`src/rtl/seg_pkg.sv`:
```
// Shared definitions for the 7-segment scan controller: digit count, "off"
// codes, the scan state type and the hex-to-segment lookup.
package seg_pkg;

  localparam int         NUM_DIGITS = 6;
  localparam logic [7:0] SEG_OFF    = 8'hFF;
  localparam logic [2:0] DIG_NONE   = 3'b111;

  typedef enum logic {
    ST_BLANK,
    ST_SHOW
  } scan_state_t;

  // Active-low {g,f,e,d,c,b,a} pattern for one hex nibble (A,b,C,d,E,F above 9).
  function automatic logic [6:0] hex2seg(input logic [3:0] nibble);
    logic [6:0] seg;
    case (nibble)
      4'h0: seg = 7'h40;
      4'h1: seg = 7'h79;
      4'h2: seg = 7'h24;
      4'h3: seg = 7'h30;
      4'h4: seg = 7'h19;
      4'h5: seg = 7'h12;
      4'h6: seg = 7'h02;
      4'h7: seg = 7'h78;
      4'h8: seg = 7'h00;
      4'h9: seg = 7'h10;
      4'hA: seg = 7'h08;
      4'hB: seg = 7'h03;
      4'hC: seg = 7'h46;
      4'hD: seg = 7'h21;
      4'hE: seg = 7'h06;
      default: seg = 7'h0E;
    endcase
    return seg;
  endfunction

endpackage

```
`src/rtl/seg_hex_encoder.sv`:
```
// Combinational nibble + decimal point -> active-low {dp,g,f,e,d,c,b,a}.
// blank forces segments a-g off while leaving the dp bit untouched.
module seg_hex_encoder
  import seg_pkg::*;
(
  input  logic [3:0] nibble,
  input  logic       dp,
  input  logic       blank,
  output logic [7:0] seg_data
);

  // dp is active-low like the segments; blank only affects a-g.
  always_comb begin
    seg_data = {~dp, (blank ? 7'h7F : hex2seg(nibble))};
  end

endmodule

```
`src/rtl/seg_scan_ctrl.sv`:
```
// Time-multiplexed scan controller for a 6-digit 7-segment display.
// Each digit slot is BLANK_CYC dark cycles followed by SCAN_DIV-BLANK_CYC lit
// cycles. Frame data is double buffered: loads land in a pending register and
// move to the display register only at the frame boundary (digit 5 -> 0) or
// while the display is disabled, so a frame never tears.
// Optional build macro: SEG_LZ_SUPPRESS_EN enables leading-zero suppression.
//
// Load handshake: a load is accepted on a clock edge where load_valid and
// load_ready are both 1. load_ready is 1 exactly when the pending register is
// empty; it drops the cycle after an accept and rises the cycle after the
// pending data moves to the display register.
module seg_scan_ctrl
  import seg_pkg::*;
#(
  parameter int SCAN_DIV  = 50000,
  parameter int BLANK_CYC = 16
) (
  input  logic        clk,
  input  logic        rst,
  input  logic        enable,
  input  logic        load_valid,
  output logic        load_ready,
  input  logic [23:0] load_data,
  input  logic [5:0]  load_dp,
  output logic [2:0]  bit_disp,
  output logic [7:0]  seg_data,
  output logic        frame_tick,
  output scan_state_t dbg_state
);

  localparam int              CW         = $clog2(SCAN_DIV);
  localparam logic [CW-1:0]   BLANK_LAST = CW'(BLANK_CYC - 1);
  localparam logic [CW-1:0]   SHOW_LAST  = CW'(SCAN_DIV - BLANK_CYC - 1);
  localparam logic [2:0]      LAST_DIGIT = 3'(NUM_DIGITS - 1);

  scan_state_t   state, state_nxt;
  logic [CW-1:0] cnt, cnt_nxt;
  logic [2:0]    digit, digit_nxt;
  logic          wrap;

  logic [23:0]   disp_data, pend_data, disp_data_nxt;
  logic [5:0]    disp_dp, pend_dp, disp_dp_nxt;
  logic          accept, xfer;

  logic [3:0]    sel_nib;
  logic          sel_dp;
  logic          seg_blank;
  logic [7:0]    enc_seg;

  assign dbg_state = state;

  // Scan FSM registers: state, slot counter and current digit.
  always_ff @(posedge clk) begin
    if (rst) begin
      state <= ST_BLANK;
      cnt   <= '0;
      digit <= '0;
    end else begin
      state <= state_nxt;
      cnt   <= cnt_nxt;
      digit <= digit_nxt;
    end
  end

  // Next-state logic: BLANK -> SHOW -> next digit's BLANK; disable parks at digit 0 BLANK.
  always_comb begin
    state_nxt = state;
    cnt_nxt   = cnt + CW'(1);
    digit_nxt = digit;
    wrap      = 1'b0;
    if (!enable) begin
      state_nxt = ST_BLANK;
      cnt_nxt   = '0;
      digit_nxt = '0;
    end else begin
      case (state)
        ST_BLANK: begin
          if (cnt == BLANK_LAST) begin
            state_nxt = ST_SHOW;
            cnt_nxt   = '0;
          end
        end
        default: begin
          if (cnt == SHOW_LAST) begin
            state_nxt = ST_BLANK;
            cnt_nxt   = '0;
            if (digit == LAST_DIGIT) begin
              digit_nxt = '0;
              wrap      = 1'b1;
            end else begin
              digit_nxt = digit + 3'd1;
            end
          end
        end
      endcase
    end
  end

  // Transfer only moves real pending data; an empty pending register never
  // overwrites what is on the display.
  always_comb begin
    accept        = load_valid & load_ready;
    xfer          = ~load_ready & (wrap | ~enable);
    disp_data_nxt = xfer ? pend_data : disp_data;
    disp_dp_nxt   = xfer ? pend_dp   : disp_dp;
  end

  // Double buffer: pending register, display register and the ready flag.
  always_ff @(posedge clk) begin
    if (rst) begin
      pend_data  <= '0;
      pend_dp    <= '0;
      disp_data  <= '0;
      disp_dp    <= '0;
      load_ready <= 1'b1;
    end else begin
      disp_data <= disp_data_nxt;
      disp_dp   <= disp_dp_nxt;
      if (accept) begin
        pend_data  <= load_data;
        pend_dp    <= load_dp;
        load_ready <= 1'b0;
      end else if (xfer) begin
        load_ready <= 1'b1;
      end
    end
  end

  // Pick the nibble and dp of the digit that will be lit next cycle.
  always_comb begin
    sel_nib = '0;
    sel_dp  = 1'b0;
    case (digit_nxt)
      3'd0: begin sel_nib = disp_data_nxt[23:20]; sel_dp = disp_dp_nxt[5]; end
      3'd1: begin sel_nib = disp_data_nxt[19:16]; sel_dp = disp_dp_nxt[4]; end
      3'd2: begin sel_nib = disp_data_nxt[15:12]; sel_dp = disp_dp_nxt[3]; end
      3'd3: begin sel_nib = disp_data_nxt[11:8];  sel_dp = disp_dp_nxt[2]; end
      3'd4: begin sel_nib = disp_data_nxt[7:4];   sel_dp = disp_dp_nxt[1]; end
      3'd5: begin sel_nib = disp_data_nxt[3:0];   sel_dp = disp_dp_nxt[0]; end
      default: begin sel_nib = '0; sel_dp = 1'b0; end
    endcase
  end

`ifdef SEG_LZ_SUPPRESS_EN
  logic [7:0] lz_zero;

  // lz_zero[i] is set when nibbles 0..i (from the left) are all zero.
  always_comb begin
    lz_zero    = '0;
    lz_zero[0] = (disp_data_nxt[23:20] == 4'd0);
    for (int i = 1; i < NUM_DIGITS; i++) begin
      lz_zero[i] = lz_zero[i-1] & (disp_data_nxt[23-4*i -: 4] == 4'd0);
    end
  end

  // The rightmost digit always shows, so a value of zero still reads "0".
  assign seg_blank = (digit_nxt != LAST_DIGIT) & lz_zero[digit_nxt];
`else
  assign seg_blank = 1'b0;
`endif

  seg_hex_encoder u_enc (
    .nibble   (sel_nib),
    .dp       (sel_dp),
    .blank    (seg_blank),
    .seg_data (enc_seg)
  );

  // Registered outputs follow the next state so they line up with the FSM.
  always_ff @(posedge clk) begin
    if (rst) begin
      bit_disp   <= DIG_NONE;
      seg_data   <= SEG_OFF;
      frame_tick <= 1'b0;
    end else begin
      bit_disp   <= (state_nxt == ST_SHOW) ? digit_nxt : DIG_NONE;
      seg_data   <= (state_nxt == ST_SHOW) ? enc_seg   : SEG_OFF;
      frame_tick <= wrap;
    end
  end

endmodule

```
`config.mk`:
```
export PLATFORM = ihp-sg13g2
export DESIGN_NAME = seg_scan_ctrl
export DESIGN_NICKNAME = d
export VERILOG_FILES = /design/src/rtl/seg_pkg.sv /design/src/rtl/seg_hex_encoder.sv /design/src/rtl/seg_scan_ctrl.sv
export SDC_FILE = /design/constraint.sdc
export NUM_CORES = 1
export LEC_CHECK = 0
export ABC_AREA = 0
export BUFFER_PORTS_ARGS = -buffer_cell sg13g2_buf_2
export CAP_MARGIN = 20
export CORE_UTILIZATION = 45
export DETAILED_ROUTE_END_ITERATION = 12
export PLACE_DENSITY = 0.65
export SKIP_LAST_GASP = 1
export SYNTH_ARGS = -nofsm -noshare
export SYNTH_HDL_FRONTEND = slang
export SYNTH_SLANG_ARGS = --single-unit
```
`constraint.sdc`:
```
create_clock -name clk -period 5.2 [get_ports clk]
set_clock_uncertainty 0.05 [all_clocks]
set_input_delay 0.26 -clock clk [delete_from_list [all_inputs] [get_ports clk]]
set_output_delay 0.26 -clock clk [all_outputs]
set_load 0.01 [all_outputs]
```
### Word-level counts from Yosys, hierarchy flattened

Memories as Yosys holds them, arrays and structs flattened. A register that Yosys moved wholly into a read port is not among the register bits.
Cells that the tools add are included.

| word-level totals | value |
|---|---|
| output and inout port bits | 14 |
| register bits after elaboration | 93 |
| latch bits | 0 |
| memory bits (read-only) | 112 |
| RAM bits | 0 |
| memories | 1 |

| cells by class | value |
|---|---|
| reduce and logical (&&, ||, !) cells | 4 |
| add/sub/neg operators | 2 |
| div/mod/pow operators | 0 |
| shifts and indexed selects | 0 |
| equal/unequal tests | 8 |
| bitwise operators | 7 |
| multipliers | 0 |
| order comparisons | 0 |
| mux-type cells | 21 |

Memories:

| memory | words | width | rd ports | clocked after Yosys merged registers in | wr ports | RTL line | source |
|---|---|---|---|---|---|---|---|
| (name not given) | 16 | 7 | 1 | 1 | 0 | seg_pkg.sv:17 | `case (nibble)` |

Operator list:

| operator | number |
|---|---|
| 16-bit 2-to-1 mux | 3 |
| 24-bit 2-to-1 mux | 1 |
| 4-bit case mux with 6 select lines | 1 |
| 16-bit by 1-bit adder with 16-bit output (second input constant) | 1 |
| 16-bit == test (second input constant) | 1 |
| 16-bit by 4-bit == test with 1-bit output (second input constant) | 1 |
| 3-bit 2-to-1 mux | 4 |
| 1-bit 2-to-1 mux | 10 |
| 3-bit == test (second input constant) | 3 |
| 3-bit by 2-bit == test with 1-bit output (second input constant) | 2 |
| 6-bit 2-to-1 mux | 1 |
| 1-bit case mux with 6 select lines | 1 |
| 1-bit inverter | 4 |
| 2-bit OR reduction | 2 |
| 3-bit by 1-bit adder with 3-bit output (second input constant) | 1 |
| 3-bit by 1-bit == test with 1-bit output (second input constant) | 1 |
| 3-bit logical NOT | 1 |
| 1-bit AND | 2 |
| 2-bit nonzero test | 1 |
| 1-bit bitwise OR | 1 |

### Logic depth before layout (Yosys ltp)

Gate-level depths: netlist of the first run.

| logic depth | value |
|---|---|
| depth in word-level cells | 10 |
| mapped depth | 14 |

### Hierarchy

From an unflattened synthesis of the first run, not the netlist that was laid out.

| unflattened totals | value |
|---|---|
| cell total of the unflattened synthesis | 453 |
| area total of the unflattened synthesis | 8195.0 µm² |

By module, submodules not included:

| module | times used | area an instance (µm²) | seq. area each (µm²) | cells an instance |
|---|---|---|---|---|
| seg_scan_ctrl | 1 | 7757.8 | 4556.0 | 411 |
| seg_hex_encoder | 1 | 437.2 | 0.0 | 42 |

### Worst setup path after synthesis of the first run

Ideal clock, no wire load.

| timing path | value |
|---|---|
| kind | reg2reg |
| start point | register cnt[0] |
| end point | register seg_data[6] |
| path buffers | 4 |
| period minus slack after synthesis | 1892 ps |
| setup slack | 3308 ps |
| arrival time | 1715 ps |
| cell stages (with the launch flop) | 14 |
| data required time | 5023 ps |
| path through | dfrbpq_1 -> and4_1 -> buf_8 -> nor2b_2 -> and4_1 -> buf_8 -> nor2_2 -> buf_8 -> mux2_1 -> a22oi_1 -> o21ai_1 -> buf_4 -> mux2_1 -> o21ai_1 |

| on the way | value |
|---|---|
| cells in the longest elaborated chain, start to end | 8 |
| elaborated cells between the ends (all ways) | 24 |

RTL lines:

| what | RTL line | source |
|---|---|---|
| from (decl) | seg_scan_ctrl.sv:37 | `logic [CW-1:0] cnt, cnt_nxt;` |
| from (signal assigned) | seg_scan_ctrl.sv:60 | `cnt <= cnt_nxt;` |
| 16-bit == test | seg_scan_ctrl.sv:84 | `if (cnt == SHOW_LAST) begin` |
| 1-bit 2-to-1 mux | seg_scan_ctrl.sv:84 |  |
| 1-bit 2-to-1 mux | seg_scan_ctrl.sv:76 | `case (state)` |
| 1-bit 2-to-1 mux | seg_scan_ctrl.sv:71 | `if (!enable) begin` |
| 1-bit bitwise OR | seg_scan_ctrl.sv:103 | `xfer = ~load_ready & (wrap \| ~enable);` |
| 1-bit AND | seg_scan_ctrl.sv:103 |  |
| 24-bit 2-to-1 mux | seg_scan_ctrl.sv:104 | `disp_data_nxt = xfer ? pend_data : disp_data;` |
| 4-bit case mux with 6 select lines | seg_scan_ctrl.sv:133 | `case (digit_nxt)` |
| to (decl) | seg_scan_ctrl.sv:26 | `output logic [7:0] seg_data,` |

Several ways; a longest one is shown, not always the timed one.
A chain may end at the register's enable or synchronous reset.

### Worst setup path after layout of the first run

| timing path | value |
|---|---|
| start point | register cnt[0] |
| end point | register seg_data[1] |

Same word-level chain as after synthesis.

==> results of run 1 <==
-- critical path, cell delays in order, from the launching register on --
cell and delay, ns:
dfrbpq_1 0.23, and4_1 0.25, nor2b_2 0.17, and4_1 0.27
nor2_2 0.08, buf_1 0.19, buf_1 0.21, buf_1 0.23
mux2_1 0.18, a22oi_1 0.09, nand3_1 0.32, nand2_1 0.18
a21oi_1 0.10, or3_1 0.15
-- routing by layer --
metal	track usage, %	routed length, um	vias to the layer above
Metal1	-	-	1901
Metal2	16.9	7370	1502
Metal3	11.2	6300	55
Metal4	0	250	0
Metal5	0	0	-
-- registers in the layout, indices dropped and copies added (netlist names) --
| name | count |
|---|---|
| disp_data | 24 |
| seg_data | 8 |
| pend_data | 24 |
| frame_tick | 1 |
| pend_dp | 6 |
| dbg_state | 1 |
| bit_disp | 3 |
| disp_dp | 6 |
| digit | 3 |
| cnt | 16 |
| load_ready | 1 |
-- cell families (layout without fill, tap and decap cells) --
| group | after synthesis | in the layout |
|---|---|---|
| xor gates and xnor gates | 16 | 16 |
| DFF | 93 | 93 |
| muxes | 25 | 25 |
| and+or+nand+nor | 225 | 225 |
| AOI/OAI and AO/OA | 74 | 74 |
| other | 1 | 93 |
| buffers and inverters | 46 | 106 |
-- per-stage QoR --
stage | hold slack (ns) | total power, W | setup slack [ns] | instances | cell area [sq um]
after detailed placement | 0.238 | 0.00106 | 2.41 | 612 | 9260
after CTS | 0.0262 | 0.00147 | 2.39 | 632 | 9670
final | 0.0405 | 0.00146 | 2.39 | 632 | 9670
after global routing | 0.00935 | 0.00151 | 2.12 | 632 | 9670
after floorplan | 0.221 | 0.00104 | 3.31 | 572 | 8990
after global placement | 0.235 | 0.00106 | 2.56 | 612 | 9260
-- power groups by stage --
stage	clock network, W	logic (W)	registers, W
2_1_floorplan	0	0.0000470	0.000990
3_3_place_gp	0	0.0000635	0.000994
3_5_place_dp	0	0.0000649	0.000994
4_1_cts	0.000421	0.0000652	0.000984
5_1_grt	0.000449	0.0000748	0.000984
6_report	0.000408	0.0000656	0.000984
-- path summary, 6_finish.rpt --
check                              startpoint       endpoint  slack (ns)  depth (start not counted)
worst max-delay path                   cnt[0]    seg_data[1]        2.39                         13
worst min-delay path            load_data[21]  pend_data[21]        0.04                          3
worst min register to register  disp_data[17]  disp_data[17]        0.25                          2
worst max register to register         cnt[0]    seg_data[1]        2.39                         13
-- area by class of cell --
| type | instances | share of cell area [%] |
|---|---|---|
| clock buffers | 17 | 4.05 |
| clock inverters | 3 | 0.169 |
| inverters | 10 | 0.563 |
| multi-input cells | 340 | 34.5 |
| flip-flops and latches | 93 | 47.1 |
| tie cells | 93 | 6.98 |
| repair buffers | 76 | 6.59 |
-- layout by cell type (no fill, tap or decap), types with 3 or more instances in the layout --
cell and instances:
o21ai_1 10, nand3b_1 4, tiehi 93, a22oi_1 10
and2_1 4, nor4_1 4, buf_8 16, nor3_1 6
nand2_1 99, nand4_1 6, nand2b_1 7, nor2b_1 23
and4_1 3, buf_1 29, buf_2 47, a21o_1 4
nor2_1 30, a21oi_1 47, nand3_1 22, xor2_1 9
dfrbpq_1 93, xnor2_1 7, mux2_1 25, a221oi_1 3
inv_1 13
==> metrics.txt, run 1 <==
Filler cells=1040; RSZ-0062 raised after global routing=false; setup TNS=0 ns; violated checks=fanout limit; FF/Latch Area=0.00456 sq mm; ratio of cells with drive above 1 in the final layout=11.6%; clock-pin transition on the worst setup and hold timing paths=0.04 ns; post-synth top area share=54.8%; CP Launch Type=register; largest net degree at the start of global routing=17; Leakage=549 nW; DR iter-0 viols=176; Hold WC Path Type=input pin to register; GR Util All Layers=6.87%; most frequent cell after synthesis=nand2_1; Post-CTS Setup Inserts=0; cell area after synthesis=0.00832 sq mm; # DRC=0; Compound-Gate Fraction of Synth Area=8.65%; register bit count reported by yosys=93; PostCTS Resize Cnt=0; NetSw=0.000221 W; Reg power frac=67.5%; Row Count=35; CTS H-tree depth=4; Clock Latency Late Sink=0.34 ns; clk buf depth=2; Routed WL per cell=22.0 um; switch share=15.1%; multi-input logic area=0.00333 sq mm; final core occ=54.0%; XOR/XNOR share of the synthesized area=2.79%; ANT nets after route=0; TritonCTS buffer count=17; hold-fix buffers at CTS=0; Least-Margin Pin Slew=0.386 ns; synth warn=2; CP max FO=8; Initial Utilization=46.5%; Final nets=665; Fmax=0.356 GHz; Synth top cells by count=nand2_1, dfrbpq_1, a21oi_1; Worst Path Arrival=2.98 ns; Die ar.=0.0292 sq mm; Max Cap Viol=0; IO Pins=48; combinational fraction of design power=4.5%; vias in the first global route=3654; sequential area share after synthesis=54.8%; DIE HEIGHT=171 um; min Tclk post-route=2.81 ns; DRT Pass-1 Iters=4; area leader, netlist=dfrbpq_1; final WL=13900 um; Die X=171 um; multiplexer area fraction after synthesis=5.45%; Max Slew Vio Count=0; fin crit share=54.0%; Setup Viol. Count Final=0; Tap Count=0; Clock power frac=28.0%; ANT cells=0; Gate Count Post-Synth=480; largest family of logic cells by synthesized area=simple AND/OR/NAND/NOR gates; post-DP HPWL=11000 um; Simple-Gate Fraction of Synth Area=23.2%; CP required=5.37 ns; Syn Area/Cell=17.3 sq um; first-pass GRT wire length=22600 um; Core Region=0.0179 sq mm; Pint=0.00124 W; Slew HR=84.6%; Area contributors post-synth=dfrbpq_1, nand2_1, mux2_1; gr ovfl total=0; via count of the routed design=3458; max-fanout violation count=1; synthesis-to-layout area growth=16.2%; Netlist cell types=36; Pwr per Cell Area=151 mW/mm^2; I/O Buffers=47; outcome=finished, violations left; Root Driver=buf_4; RePlAce Congestion=0.485; via/cell ratio=5.47; Final Hold Violating Endpoints=0; clock sinks=93; Worst setup EP type=register; Top FF cell, synth=dfrbpq_1; Max rail drop VDD=1.34 mV; initial antenna violation count=0; crit path kind=register to register; CTS tree=done
Note: power is estimated with default switching activity, not from simulation.
==> inputs of run 2 (changes only) <==
==> constraint.sdc (replaced) <==
create_clock -name clk -period 2.7 [get_ports clk]
set_clock_uncertainty 0.05 [all_clocks]
set_input_delay 0.135 -clock clk [delete_from_list [all_inputs] [get_ports clk]]
set_output_delay 0.135 -clock clk [all_outputs]
set_load 0.01 [all_outputs]
==> run 2 against run 1 <==
  * Die area did not move
  * Register-to-register slack lost 2.1 ns
  * The run still ends with fanout limit unresolved
  * Global-route usage up 0.051 points
  * Combinational power increased by 140%
  * Total power grew 94%
==> metrics.txt, run 2 (synthesis results as in run 1) <==
largest net degree at the start of global routing=17 (unchanged); gr ovfl total=0 (unchanged); commonest non-fill, non-tap cell in the layout=nand2_1; CP max FO=8 (unchanged); DIE HEIGHT=171 um (unchanged); ANT nets after route=0 (unchanged); Hold Path Cell Cnt=3 (unchanged); ratio of cells with drive above 1 in the final layout=10.9% (-0.62 points); post-DP HPWL=10800 um (-1.1%); clk buf depth=2 (unchanged); RePlAce Congestion=0.488 (+0.49%); DRT Pass-1 Iters=4 (unchanged); Worst setup EP type=register; I/O Buffers=47 (unchanged); Max Slew Vio Count=0 (unchanged); HP Start=rst; worst r2r path cells=11 (-2); violated checks=fanout limit; Routed WL per cell=21.0 um (-4.6%); crit path kind=register to register; pre-CTS setup slack=0.341 ns (-2.07 ns); max-fanout violation count=1 (unchanged); final core occ=57.3% (+3.3 points); Slew HR=86.3% (+1.7 points); Worst Hold End=digit[0]; placed inst area=0.00926 sq mm (unchanged); via/cell ratio=5.35 (-2.2%); RR Startpoint=cnt[0]; RSZ-0062 raised after global routing=false; Worst R2R End=seg_data[1]; Least-Margin Pin Slew=0.344 ns (-0.0423 ns); Tap Count=0 (unchanged); fin crit share=89.3% (+35 points); Hold WC Path Type=input pin to register; outcome=finished, violations left; CTS tree=done; CTS H-tree depth=4 (unchanged); Core Region=0.0179 sq mm (unchanged); clock sinks=93 (unchanged); first-pass GRT wire length=23100 um (+2.3%); Fmax=0.415 GHz (+17%); Final Hold Violating Endpoints=0 (unchanged); min Tclk post-route=2.41 ns (-0.399 ns); GR Util All Layers=6.92% (+0.051 points); Max rail drop VDD=1.98 mV (+48%); Setup Viol. Count Final=0 (unchanged); Post-Layout Inst Area=0.0103 sq mm (+6.1%); final WL=14000 um (+0.86%); clock-pin transition on the worst setup and hold timing paths=0.03 ns (about the same); Leakage=531 nW (-3.3%); Regs by FF count=disp_data x24, pend_data x24, cnt x16; initial antenna violation count=0 (unchanged); ANT cells=0 (unchanged); Row Count=35 (unchanged); TritonCTS buffer count=17 (unchanged); setup TNS=0 ns (unchanged); synthesis-to-layout area growth=23.3%; CP required=2.87 ns (-2.50 ns); setup slack after layout=0.289 ns (-2.10 ns); commonest non-fill, non-tap cells in the layout=nand2_1, dfrbpq_1, tiehi; IO Pins=48 (unchanged); CP Launch Type=register; Max Cap Viol=0 (unchanged); DR iter-0 viols=144 (-18%); Initial Utilization=46.5% (unchanged); Filler cells=975 (-6.3%); vias in the first global route=3832 (+4.9%); Root Driver=buf_4; Worst Path Arrival=2.59 ns (-0.39 ns); worst reg2reg setup slack=0.29 ns (-2.10 ns); Clock Latency Late Sink=0.34 ns (about the same); Final nets=701 (+5.4%); Die ar.=0.0292 sq mm (unchanged); via count of the routed design=3573 (+3.3%); # DRC=0 (unchanged); Die X=171 um (unchanged); Pwr per Cell Area=276 mW/mm^2 (+83%); PostCTS Resize Cnt=0 (unchanged); final hold slack=0.0904 ns (+0.0499 ns)
[run 2: metrics by stage]
step           power (W)  instances
2_1_floorplan    0.00200        572
3_3_place_gp     0.00204        612
3_5_place_dp     0.00204        612
4_1_cts          0.00286        668
5_1_grt          0.00293        668
6_report         0.00283        668
[run 2: final cells by class]
class	instances	area [sq um]	area share [%]
sequential	93	4560	44.4
tie	93	675	6.58
clock inverter	3	16.3	0.159
clock buffer	17	392	3.82
timing repair buffer	112	1220	11.9
inverter	10	54.4	0.531
multi-input combinational	340	3330	32.5
[run 2: timing repair]
| action | CTS | global route |
|---|---|---|
| hold endpoints to repair | 31 | 0 |
| setup endpoints to repair | 0 | 0 |
| setup buffers | 0 | 0 |
| hold buffers | 36 | 0 |
[run 2: worst max-delay path by stage]
stage          slack, ns           to  cells after the start   start
6_report            0.29  seg_data[1]                     11  cnt[0]
3_3_place_gp        0.44  seg_data[3]                     11  cnt[0]
4_1_cts             0.29  seg_data[1]                     11  cnt[0]
3_5_place_dp        0.34  seg_data[3]                     11  cnt[0]
2_1_floorplan       0.81  seg_data[6]                     13  cnt[0]
5_1_grt             0.12  seg_data[1]                     11  cnt[0]
[run 2: power by group]
part | internal [W] | switching (W) | total, W
sequential | 0.00188 | 0.0000148 | 0.00189
combinational | 0.0000782 | 0.0000794 | 0.000158
clock | 0.000450 | 0.000329 | 0.000779
total | 0.00241 | 0.000423 | 0.00283
[run 2: routing by layer]
metal	wire, um	vias up	GRT usage, %	share of wire (%)
Metal2	7450	1558	17.0	53
Metal5	0	-	0	0
Metal4	158	0	0	1.1
Metal1	-	1969	-	-
Metal3	6430	46	11.3	46
[run 2: worst max-delay path, cell delays in order, from the launching register on]
cell and delay (ns):
dfrbpq_1 0.23, and4_1 0.26, nor2b_2 0.17, and4_1 0.27, nor2_2 0.09, buf_1 0.20
mux2_1 0.18, a22oi_1 0.10, nand3_1 0.32, nand2_1 0.17, a21oi_1 0.11, or3_1 0.16
==> inputs of run 3 (changes only) <==
--- a/config.mk
+++ b/config.mk
@@ -6,11 +6,14 @@
 export NUM_CORES = 1
 export LEC_CHECK = 0
 export ABC_AREA = 0
-export BUFFER_PORTS_ARGS = -buffer_cell sg13g2_buf_2
 export CAP_MARGIN = 20
+export CELL_PAD_IN_SITES_DETAIL_PLACEMENT = 0
+export CELL_PAD_IN_SITES_GLOBAL_PLACEMENT = 1
 export CORE_UTILIZATION = 45
 export DETAILED_ROUTE_END_ITERATION = 12
-export PLACE_DENSITY = 0.65
+export DONT_BUFFER_PORTS = 1
+export PLACE_DENSITY_LB_ADDON = 0.1
+export RECOVER_POWER = 50
 export SKIP_LAST_GASP = 1
 export SYNTH_ARGS = -nofsm -noshare
 export SYNTH_HDL_FRONTEND = slang
==> run 3 against run 2 <==
  * The flow still finishes with violations (fanout limit)
  * Final cell count decreased by 7.0%
  * Routed wire length grew 4.2%
  * Via count decreased by 3.7%
  * Non-clock buffer count shrank 47
  * Sequential power about the same
  * Sequential share of layout area increased by 1.9 points
==> metrics.txt, run 3 (synthesis results as in run 1) <==
Die ar.=0.0292 sq mm (unchanged); clock-pin transition on the worst setup and hold timing paths=0.04 ns (about the same); commonest non-fill, non-tap cells in the layout=nand2_1, dfrbpq_1, tiehi; Worst Path Arrival=2.61 ns (+0.02 ns); cells along the critical path=and4_1 -> nor2b_2 -> and4_1 -> nor2_2 -> buf_1 -> mux2_1 -> a22oi_1 -> nand3_1 -> nand2_1 -> a21oi_1 -> or3_1; Row Count=35 (unchanged); Metal3 wire length=6690 um (+4.0%); Pint=0.00240 W (-0.52%); CP max FO=8 (unchanged); Worst Hold End=disp_data[14]; combinational fraction of design power=5.0% (-0.6 points); ratio of cells with drive above 1 in the final layout=4.19% (-6.7 points); max-fanout violation count=1 (unchanged); Core Region=0.0179 sq mm (unchanged); initial antenna violation count=0 (unchanged); ANT cells=0 (unchanged); Regs by FF count=disp_data x24, pend_data x24, cnt x16; Tap Count=0 (unchanged); detailed-routing wirelength on Metal2=7710 um (+3.5%); delay-heaviest family, CP=simple AND/OR/NAND/NOR gates; DIE HEIGHT=171 um (unchanged); DR iter-0 viols=145 (+0.69%); RSZ-0062 raised after global routing=false; pre-CTS setup slack=0.285 ns (-0.0562 ns); Worst R2R End=seg_data[1]; via/cell ratio=5.54 (+3.6%); Leakage=551 nW (+3.7%); worst reg2reg setup slack=0.26 ns (-0.03 ns); Hold Path Cell Cnt=3 (unchanged); final WL=14600 um (+4.2%); worst r2r path cells=11 (unchanged); I/O Buffers=0 (-100%); Max rail drop VDD=2.72 mV (+37%); DRT Pass-1 Iters=4 (unchanged); DR WL Metal4=223 um (+41%); switch share=15.3% (+0.32 points); Worst setup EP type=register; Root Driver=buf_4; clk buf depth=2 (unchanged); Initial Utilization=46.5% (unchanged); Worst Path Buf+Inv=1 (unchanged); CTS tree=done; FF/Latch Area=0.00456 sq mm (unchanged); final hold slack=0.0745 ns (-0.0159 ns); Pwr per Cell Area=288 mW/mm^2 (+4.2%); CP Launch Type=register; NetSw=0.000431 W (+2.0%); Clock power frac=27.9% (+0.4 points); gr ovfl total=0 (unchanged); GR Util All Layers=6.98% (+0.051 points); PostCTS Resize Cnt=0 (unchanged); # DRC=0 (unchanged); crit path kind=register to register; Slew HR=84.6% (-1.7 points); vias in the first global route=3600 (-6.1%); setup slack after layout=0.259 ns (-0.0297 ns); fin crit share=90.4% (+1.1 points); CP required=2.87 ns (about the same); RePlAce Congestion=0.473 (-3.0%); Final Hold Violating Endpoints=0 (unchanged); Setup Viol. Count Final=0 (unchanged); CTS H-tree depth=4 (unchanged); Max Cap Viol=0 (unchanged); CP max-delay cell=nand3_1; Filler cells=990 (+1.5%); Hold WC Path Type=input pin to register; Fmax=0.410 GHz (-1.2%); synthesis-to-layout area growth=18.1%; multi-input logic area=0.00333 sq mm (unchanged); final core occ=54.9% (-2.4 points); IO Pins=48 (unchanged); first-pass GRT wire length=23100 um (about the same); post-DP HPWL=10600 um (-2.1%); RR Startpoint=cnt[0]; Post-Layout Inst Area=0.00983 sq mm (-4.2%); via count of the routed design=3441 (-3.7%); slowest stage delay, CP=0.30 ns (-0.02 ns); most used cell, CP=and4_1; Max Slew Vio Count=0 (unchanged); placed inst area=0.00876 sq mm (-5.4%); outcome=finished, violations left; Least-Margin Pin Slew=0.386 ns (+0.0414 ns); setup TNS=0 ns (unchanged); TritonCTS buffer count=17 (unchanged); ANT nets after route=0 (unchanged); min Tclk post-route=2.44 ns (+0.0297 ns); HP Start=enable; Clock Latency Late Sink=0.34 ns (about the same); largest net degree at the start of global routing=63 (+46); violated checks=fanout limit; Routed WL per cell=23.5 um (+12%); Reg power frac=67.0% (about the same); Final nets=654 (-6.7%); Die X=171 um (unchanged); clock sinks=93 (unchanged); commonest non-fill, non-tap cell in the layout=nand2_1
## run 3: cell types whose count changed in the layout (fill, tap and decap cells not counted)
cell | before | now
buf_2 | 47 | 0
## run 3: layout make-up
type / instances / area share, %
repair buffers: 65 / 8.12
multi-input cells: 340 / 33.9
clock inverters: 3 / 0.166
flip-flops and latches: 93 / 46.4
clock buffers: 17 / 3.99
tie cells: 93 / 6.87
inverters: 10 / 0.554
## run 3: through the flow
step                power [W]  instances
floorplan             0.00200        572
finish                0.00283        621
global placement      0.00201        555
detailed placement    0.00201        555
CTS                   0.00285        611
global route          0.00292        621
## run 3: worst max-delay path by stage
stage               startpoint           to  slack (ns)  depth (start not counted)
floorplan               cnt[0]  seg_data[6]        0.81                         13
global placement        cnt[0]  seg_data[6]        0.35                          9
detailed placement      cnt[0]  seg_data[6]        0.28                         11
CTS                     cnt[0]  seg_data[1]        0.26                         11
global route            cnt[0]  seg_data[5]        0.03                         12
finish                  cnt[0]  seg_data[1]        0.26                         11
## run 3: power groups by stage
stage	registers (W)	logic (W)	clock network [W]
final	0.00190	0.000143	0.000790
after global routing	0.00190	0.000160	0.000868
after CTS	0.00190	0.000139	0.000818
after detailed placement	0.00192	0.0000954	0
after global placement	0.00192	0.0000934	0
after floorplan	0.00191	0.0000904	0
## run 3: worst register-to-register path, delay by kind of cell, from the launching register on
family	cells	stage delay (ns)
compound gates	2	0.20
mux	1	0.18
buf+inv	1	0.22
simple gates	7	1.47
flops	1	0.22
## run 3: layer usage
metal | part of all wire (%) | vias up | global-route usage (%)
Metal3 | 46 | 28 | 11.3
Metal4 | 1.5 | 0 | 0
Metal1 | - | 1872 | -
Metal5 | 0 | - | 0
Metal2 | 53 | 1541 | 17.2
## run 3: repair_timing
item	CTS	global route
endpoints found under the setup margin	0	0
hold endpoints to repair	68	0
setup buffers	0	0
hold buffers	36	0
